$ cat src/rtl/eth_tx_sched.sv
// Packet-level TX arbiter: shares one encapsulator path between a video source (0)
// and NUM_SRC-1 audio/ANC sources, granting whole packets and enforcing an inter-packet gap.
module eth_tx_sched #(
    parameter int DATA_WIDTH      = 32,
    parameter int NUM_SRC         = 3,
    parameter int IPG_CYCLES      = 3,
    parameter int MAX_VIDEO_BURST = 4
) (
    input  logic                          clk,
    input  logic                          rst_n,
    input  logic [NUM_SRC*DATA_WIDTH-1:0] src_data,
    input  logic [NUM_SRC-1:0]            src_valid,
    input  logic [NUM_SRC-1:0]            src_last,
    output logic [NUM_SRC-1:0]            src_ready,
    output logic [DATA_WIDTH-1:0]         tx_data,
    output logic                          tx_valid,
    output logic                          tx_last,
    input  logic                          tx_ready,
    output logic [2:0]                    grant_id,
    output logic                          busy,
    output logic [31:0]                   pkt_cnt
);

    typedef enum logic [1:0] {IDLE, ARB, XFER, GAP} state_t;

    state_t     state;
    logic [3:0] burst_cnt;
    logic [3:0] gap_cnt;
    logic [2:0] rr_ptr;

    // Sources padded out to 8 entries so the 3-bit grant index always selects in range.
    logic [DATA_WIDTH-1:0] beat [8];
    logic [7:0]            valid8;
    logic [7:0]            last8;

    logic       others_req;
    logic       video_win;
    logic       rr_found;
    logic [2:0] rr_pick;
    logic [2:0] rr_next;
    logic [3:0] cand;
    logic       pkt_done;

    function automatic logic [3:0] sat_inc(input logic [3:0] v);
        return (v == 4'hF) ? v : v + 4'd1;
    endfunction

    always_comb begin
        valid8 = '0;
        last8  = '0;
        for (int i = 0; i < 8; i++) begin
            beat[i] = '0;
        end
        for (int i = 0; i < NUM_SRC; i++) begin
            beat[i]   = src_data[i*DATA_WIDTH +: DATA_WIDTH];
            valid8[i] = src_valid[i];
            last8[i]  = src_last[i];
        end
    end

    // Video wins unless it has used up its burst while someone else is waiting;
    // otherwise round-robin over sources 1..NUM_SRC-1 starting at rr_ptr.
    always_comb begin
        others_req = |src_valid[NUM_SRC-1:1];
        video_win  = src_valid[0] && ((burst_cnt < 4'(MAX_VIDEO_BURST)) || !others_req);
        rr_found   = 1'b0;
        rr_pick    = 3'd1;
        cand       = '0;
        for (int k = 0; k < NUM_SRC - 1; k++) begin
            cand = {1'b0, rr_ptr} + 4'(k);
            if (cand >= 4'(NUM_SRC)) begin
                cand = cand - 4'(NUM_SRC - 1);
            end
            if (!rr_found && valid8[cand[2:0]]) begin
                rr_found = 1'b1;
                rr_pick  = cand[2:0];
            end
        end
        rr_next = (rr_pick == 3'(NUM_SRC - 1)) ? 3'd1 : rr_pick + 3'd1;
    end

    always_comb begin
        tx_data   = '0;
        tx_valid  = 1'b0;
        tx_last   = 1'b0;
        src_ready = '0;
        if (state == XFER) begin
            tx_data  = beat[grant_id];
            tx_valid = valid8[grant_id];
            tx_last  = last8[grant_id] & valid8[grant_id];
            for (int i = 0; i < NUM_SRC; i++) begin
                src_ready[i] = tx_ready && (grant_id == 3'(i));
            end
        end
        busy     = (state != IDLE);
        pkt_done = tx_valid && tx_ready && tx_last;
    end

    always_ff @(posedge clk or negedge rst_n) begin
        if (!rst_n) begin
            state     <= IDLE;
            grant_id  <= '0;
            pkt_cnt   <= '0;
            burst_cnt <= '0;
            rr_ptr    <= 3'd1;
            gap_cnt   <= '0;
        end else begin
            case (state)
                IDLE: begin
                    if (|src_valid) begin
                        state <= ARB;
                    end
                end
                ARB: begin
                    if (video_win) begin
                        grant_id  <= '0;
                        burst_cnt <= sat_inc(burst_cnt);
                        state     <= XFER;
                    end else if (rr_found) begin
                        grant_id  <= rr_pick;
                        burst_cnt <= '0;
                        rr_ptr    <= rr_next;
                        state     <= XFER;
                    end else begin
                        state <= IDLE;
                    end
                end
                XFER: begin
                    if (pkt_done) begin
                        pkt_cnt <= pkt_cnt + 32'd1;
                        if (IPG_CYCLES > 0) begin
                            gap_cnt <= 4'(IPG_CYCLES);
                            state   <= GAP;
                        end else begin
                            state <= IDLE;
                        end
                    end
                end
                GAP: begin
                    gap_cnt <= gap_cnt - 4'd1;
                    if (gap_cnt <= 4'd1) begin
                        state <= IDLE;
                    end
                end
                default: state <= IDLE;
            endcase
        end
    end

endmodule

$ cat config.mk
export PLATFORM = ihp-sg13g2
export DESIGN_NAME = eth_tx_sched
export DESIGN_NICKNAME = d
export VERILOG_FILES = /design/src/rtl/eth_tx_sched.sv
export SDC_FILE = /design/constraint.sdc
export NUM_CORES = 1
export LEC_CHECK = 0
export ABC_AREA = 0
export BUFFER_PORTS_ARGS = -buffer_cell sg13g2_buf_4
export CAP_MARGIN = 20
export CORE_ASPECT_RATIO = 1.75
export CORE_MARGIN = 20
export CORE_UTILIZATION = 43
export DETAILED_ROUTE_END_ITERATION = 10
export PLACE_DENSITY_LB_ADDON = 0.25
export SYNTH_ARGS = -nofsm -noshare
export SYNTH_HDL_FRONTEND = slang
export SYNTH_SLANG_ARGS = --single-unit
$ cat constraint.sdc
create_clock -name clk -period 1.1 [get_ports clk]
set_input_delay 0.165 -clock clk [delete_from_list [all_inputs] [get_ports clk]]
set_output_delay 0.165 -clock clk [all_outputs]
set_load 0.01 [all_outputs]
==> flow_summary_export.csv, run 1 <==
group,metric,value,unit
worst_setup_path,worstPathRequired,1.15,ns
yosys,synth_area,5600,sq um
yosys,ys_seq_elements,46,
pwr,p_sw_frac,0.290,
floorplan,tap_cells,0,
timing,fmax,776,MHz
pwr,intPower,5.26,mW
routing,drt_pass1_iterations,4,
cells_and_area,regArea,2270,sq um
timing,fin_skew,0.00431,ns
clocking,cts.reportedPaths.clkPinSlew,0.03,ns
floorplan,coreArea,12700,sq um
cells_and_area,stdcell_count,627,
worst_setup_path,worstSetupPathType,"register to register",
cells_and_area,layout-drive-gt1-share,0.464,
timing,rsz0062_at_grt,"yes",
routing,drt_iter0_drc,198,
worst_setup_path,regToRegSetupSlack,-0.19,ns
pwr,pwr-share-clk,0.140,
worst_setup_path,regToRegEndpoint,"pkt_cnt[23]",
clocking,clock_path_buffers,2,
cells_and_area,post-route-cell-area,9670,sq um
pwr,powerDensity,767,nW/um^2
timing,hold_viol_final,0,
global_routing,grt_pass1_vias,3572,
floorplan,ioPinCount,178,
routing,vias_per_cell,5.49,
cells_and_area,nFillCells,542,
routing,routedWlPerCell,27.8,um
yosys,yosysWarningCount,1,
timing,finalMaxSlewViolations,0,
placed_design,dpl_cell_area,8720,sq um
floorplan,start_util,0.442,
clocking,cts_root_buf,"buf_8",
placed_design,place_hpwl,14400,um
yosys,synth_nets,453,
clocking,clkLatencyLatePin,0.17,ns
worst_setup_path,r2r-start,"grant_id[1]",
yosys,yosysSeqAreaShare,0.403,
placed_design,port_buffers,176,
timing,layout_setup_ws,-0.188,ns
yosys,synth.distinct_cells,34,
run_status,violations,"negative setup slack",
global_routing,antenna_found_initial,0,
global_routing,grt_first_pass_wirelength,25700,um
cells_and_area,layout.nets,730,
cells_and_area,diodes,0,
worst_setup_path,reg2reg_depth,7,
placed_design,gp_congestion,0.616,
worst_setup_path,cp-start-kind,"register",
cells_and_area,utilization,0.764,
global_routing,grt_max_degree,9,
cells_and_area,syn2layout_area_growth,72.7,%
clocking,h-tree-depth,3,
placed_design,dp_slack,-0.169,ns
global_routing,grtUsageTotal,0.0964,
job,cap_violations,0,
pwr,power_frac_seq,0.362,
pwr,switchingPower,2.15,mW
yosys,syn_avg_cell_area,16.1,sq um
timing,drv_fanout,0,
clocking,cts_tree,"built",
cells_and_area,multi_input_area,3190,sq um
floorplan,dieArea,24100,sq um
global_routing,grt-ovfl-total,0,
timing,fin_crit,1.29,ns
clocking,ctsHoldBuffers,0,
worst_setup_path,cp-end-kind,"register",
clocking,cts_sinks,46,
pwr,p_comb_frac,0.498,
routing,antenna_left,0,
yosys,netlist_instances,348,
pwr,irDropWorstVdd,0.0173,V
floorplan,die-height,191,um
timing,final.period_utilization,1.17,
routing,drc,0,
timing,worst_slew_pin_slew,0.224,ns
pwr,p_leak,286,nW
floorplan,rows,39,
timing,finalSetupTns,-6.96,ns
run_status,outcome,"finished with violations",
timing,final-setup-viol-count,68,
worst_hold_path,hold_path.class,"input port to async pin",
clocking,cts_made_buffers,9,
floorplan,fp.dieW,126,um
placed_design,dp_cells,588,
routing,num_vias,3445,
worst_setup_path,critPathMaxFanout,5,
timing,maxSlewHeadroom,0.911,
routing,drt-total-wl,17400,um
worst_setup_path,cp.arrival,1.34,ns
[stage by stage]
stage               total power [mW]  hold WS, ns
floorplan                       4.22        0.262
global placement                5.79        0.275
detailed placement              5.85        0.280
CTS                             7.23        0.204
global route                    7.79        0.203
finish                          7.42        0.210
[layer usage]
layer,share of wire,global-route usage,wire length (um)
Metal5,0.000057,0,1
Metal2,0.51,0.246,8900
Metal4,0.020,0,340
Metal3,0.47,0.151,8180
[cell families after synthesis]
logic type | after synthesis | share of synthesized area
flops | 46 | 0.403
buf+inv | 43 | 0.0603
simple gates | 134 | 0.228
mux | 38 | 0.123
xor+xnor | 32 | 0.0830
compound gates | 54 | 0.101
other cells | 1 | 0.00130
[cells in the final DEF, fill, tap and decap left out, types with 11 or more instances in the layout]
| cell type | count |
|---|---|
| buf_4 | 186 |
| buf_1 | 61 |
| dfrbpq_1 | 38 |
| mux2_1 | 36 |
| a22oi_1 | 34 |
| nor2_1 | 32 |
| buf_8 | 25 |
| inv_1 | 23 |
| buf_2 | 23 |
| xor2_1 | 17 |
| nand2_1 | 15 |
| xnor2_1 | 15 |
| nor4_2 | 13 |
| nor2_2 | 12 |
| nand3_1 | 12 |
| o21ai_1 | 11 |
| nor3_2 | 11 |
[power by group through the flow]
stage	clock [mW]	combinational (mW)	sequential [mW]
floorplan	0	1.50	2.72
detailed placement	0	3.15	2.70
finish	1.04	3.69	2.69
global route	1.12	3.95	2.71
global placement	0	3.10	2.69
CTS	1.05	3.49	2.69
[worst max-delay path, cell delays in order (launching register included)]
cell,delay (ns)
dfrbpq_2,0.21
mux2_1,0.14
mux2_2,0.13
nand3_1,0.15
buf_4,0.15
buf_8,0.09
nor4_2,0.17
xor2_1,0.14
[flip-flops by register name, indices dropped and copies added (netlist names)]
| name | flops |
|---|---|
| rr_ptr | 2 |
| grant_id | 2 |
| state | 2 |
| burst_cnt | 4 |
| pkt_cnt | 32 |
| gap_cnt | 4 |
[area by class of cell]
type / count / area share
Inverter: 22 / 0.0126
Clock buffer: 11 / 0.0234
Clock inverter: 2 / 0.00113
Sequential cell: 46 / 0.234
Timing Repair Buffer: 287 / 0.398
Multi-Input combinational cell: 258 / 0.330
Tie cell: 1 / 0.000750
[synthesized netlist by cell type]
cell	instances	area, sq um
mux2_2	1	20.0
nand2_1	18	131
nand2_2	1	10.9
nand2b_1	6	54.4
nand4_1	5	54.4
a221oi_1	1	14.5
inv_1	22	120
buf_1	13	94.3
nand3_1	12	109
or3_1	3	38.1
mux2_1	37	671
tielo	1	7.26
and4_1	3	43.5
buf_8	2	47.2
buf_4	4	58.1
nor3_2	1	16.3
buf_2	2	18.1
a21o_1	3	38.1
dfrbpq_1	46	2250
xnor2_1	15	218
nor4_1	5	54.4
and2_1	2	18.1
a21oi_1	5	45.4
xor2_1	17	247
o21ai_1	11	99.8
nor2b_2	1	12.7
or2_1	5	45.4
and3_1	3	38.1
nor2_1	44	319
a22oi_1	34	369
nor3_1	14	127
nand3b_1	1	12.7
nor4_2	8	174
nor2b_1	2	18.1
[worst max-delay path by stage]
stage | from | cells after the start | slack (ns) | endpoint
5_1_grt | grant_id[1] | 8 | -0.27 | pkt_cnt[23]
2_1_floorplan | pkt_cnt[11] | 7 | -0.03 | pkt_cnt[28]
3_5_place_dp | grant_id[1] | 7 | -0.17 | pkt_cnt[26]
3_3_place_gp | grant_id[1] | 7 | -0.11 | pkt_cnt[31]
6_report | grant_id[1] | 7 | -0.19 | pkt_cnt[23]
4_1_cts | grant_id[1] | 7 | -0.16 | tx_data[2]
[repair_timing]
action | CTS | global route
pin swaps | 26 | 32
setup buffers | 16 | 11
setup endpoints to repair | 65 | 75
resized for setup | 59 | 27
Note: power is estimated with default switching activity, not from simulation.
==> inputs of run 2 (changes only) <==
--- a/config.mk
+++ b/config.mk
@@ -14,4 +14,5 @@
 export DETAILED_ROUTE_END_ITERATION = 10
 export PLACE_DENSITY_LB_ADDON = 0.25
+export RECOVER_POWER = 100
 export SYNTH_ARGS = -nofsm -noshare
 export SYNTH_HDL_FRONTEND = slang
==> constraint.sdc (replaced) <==
create_clock -name clk -period 1.1 [get_ports clk]
set_input_delay 0 -clock clk [delete_from_list [all_inputs] [get_ports clk]]
set_output_delay 0 -clock clk [all_outputs]
set_load 0.01 [all_outputs]
==> run 2 against run 1 <==
The run still ends with negative setup slack unresolved. Hold slack lost 0.058 ns. Fmax grew 4.9%. Utilization grew 1.9 points. Non-clock buffer count grew 14. Critical path type unchanged. Largest power group unchanged.
==> flow_summary_export.csv, run 2 (synthesized netlist as in run 1, its figures left out) <==
group,metric,value,unit
timing,fin_crit,1.23,ns
routing,drt-total-wl,19200,um
placed_design,gp_congestion,0.614,
global_routing,antenna_found_initial,0,
floorplan,die-height,191,um
floorplan,coreArea,12700,sq um
floorplan,tap_cells,0,
global_routing,grt_first_pass_wirelength,26600,um
worst_setup_path,reg2reg_depth,7,
clocking,cts_tree,"built",
clocking,cts_sinks,46,
pwr,finalPower,7.90,mW
routing,wl_metal4,626,um
floorplan,ioPinCount,178,
global_routing,grt_max_degree,9,
routing,wl_metal3,8590,um
global_routing,grt-ovfl-total,0,
floorplan,rows,39,
global_routing,grt_pass1_vias,3556,
pwr,p_leak,276,nW
routing,antenna_left,0,
worst_hold_path,holdPathStages,4,
cells_and_area,layout-drive-gt1-share,0.394,
routing,routedWlPerCell,29.8,um
global_routing,grtUsageTotal,0.102,
clocking,ctsHoldBuffers,0,
floorplan,start_util,0.442,
timing,worst_slew_pin_slew,0.226,ns
cells_and_area,largest_reg_flops,32,
floorplan,fp.dieW,126,um
routing,drc,0,
pwr,powerDensity,797,nW/um^2
worst_setup_path,critPathMaxFanout,6,
timing,hold_viol_final,0,
placed_design,port_buffers,176,
worst_setup_path,cp-start-kind,"register",
cells_and_area,final_cell_mix,"154 x buf_4, 100 x buf_1, 40 x dfrbpq_1",
floorplan,dieArea,24100,sq um
worst_setup_path,cp-end-kind,"register",
cells_and_area,layout.nets,744,
placed_design,place_hpwl,14400,um
routing,drt_pass1_iterations,4,
worst_setup_path,worstPathRequired,1.15,ns
timing,layout_setup_ws,-0.128,ns
pwr,irDropWorstVdd,0.00853,V
clocking,clkLatencyLatePin,0.18,ns
cells_and_area,top_register,"pkt_cnt",
timing,drv_fanout,0,
routing,wirelength_metal2,9970,um
timing,final-setup-viol-count,59,
cells_and_area,final_common_cell,"buf_4",
run_status,outcome,"finished with violations",
timing,fin_skew,0.00344,ns
timing,finalMaxSlewViolations,0,
run_status,violations,"negative setup slack",
timing,final.period_utilization,1.12,
cells_and_area,top_regs,"pkt_cnt: 32 flops, burst_cnt: 4 flops, gap_cnt: 4 flops",
timing,rsz0062_at_grt,"yes",
clocking,h-tree-depth,3,
routing,drt_iter0_drc,340,
timing,finalSetupTns,-3.07,ns
cells_and_area,diodes,0,
placed_design,dp_slack,-0.187,ns
job,cap_violations,0,
clocking,cts_made_buffers,9,
clocking,cts.reportedPaths.clkPinSlew,0.03,ns
clocking,cts_root_buf,"buf_8",
cells_and_area,utilization,0.782,
timing,maxSlewHeadroom,0.910,
cells_and_area,syn2layout_area_growth,77.0,%
worst_setup_path,cp.arrival,1.27,ns
clocking,clock_path_buffers,2,
routing,num_vias,3710,
routing,vias_per_cell,5.76,
worst_setup_path,worstSetupPathType,"register to register",
timing,fmax,815,MHz
worst_hold_path,hold_path.class,"input port to register",
[run 2: cell types whose count changed in the layout (fill, tap and decap cells not counted), sizes merged]
cell | previous run | this run
dlygate4sd2 | 0 | 13
buf | 298 | 302
[run 2: stage by stage]
stage               hold slack, ns  area, sq um  std cells
CTS                         0.0283         9700        633
global route                 0.160         9910        644
floorplan                   0.0794         5640        348
global placement             0.213         8750        592
finish                       0.151         9910        644
detailed placement           0.216         8750        592
[run 2: what timing repair did]
item | 4_1_cts | 5_1_grt
gates resized for setup | 68 | 36
setup buffers | 28 | 16
endpoints found under the hold margin | 0 | 0
cloned | 0 | 0
pin swaps | 34 | 37
endpoints found under the setup margin | 62 | 74
[run 2: worst max-delay path, stage by stage, from the launching register on]
cell      delay (ns)
dfrbpq_2        0.21
mux2_1          0.15
mux2_2          0.12
nand3_1         0.11
buf_4           0.13
buf_8           0.08
nor4_2          0.15
xor2_1          0.14
[run 2: report_power, final]
group | total [mW] | switching (mW) | internal [mW]
clock network | 1.11 | 0.449 | 0.658
logic | 4.11 | 1.75 | 2.36
registers | 2.68 | 0.128 | 2.56
[run 2: layout make-up]
cell class / instances / area, sq um
Timing Repair Buffer: 301 / 4070
Multi-Input combinational cell: 258 / 3190
Fill cell: 514 / 2760
Sequential cell: 46 / 2260
Clock buffer: 14 / 249
Inverter: 22 / 122
Clock inverter: 2 / 10.9
Tie cell: 1 / 7.26
[run 2: path summary, 6_finish.rpt]
path / start / endpoint / slack [ns]
worst min-delay path: src_valid[0] / burst_cnt[3] / 0.15
worst max register to register: grant_id[1] / pkt_cnt[25] / -0.13
worst min register to register: pkt_cnt[31] / pkt_cnt[31] / 0.28
min in group asynchronous: rst_n / rr_ptr[1] / 0.17
worst max-delay path: grant_id[1] / pkt_cnt[25] / -0.13
max in group asynchronous: rst_n / pkt_cnt[25] / 0.43
[run 2: metal layers]
metal,up-vias,part of all wire,global-route usage
Metal5,-,0.00026,0
Metal4,2,0.033,0.00471
Metal3,106,0.45,0.152
Metal2,1745,0.52,0.266
Metal1,1857,-,-
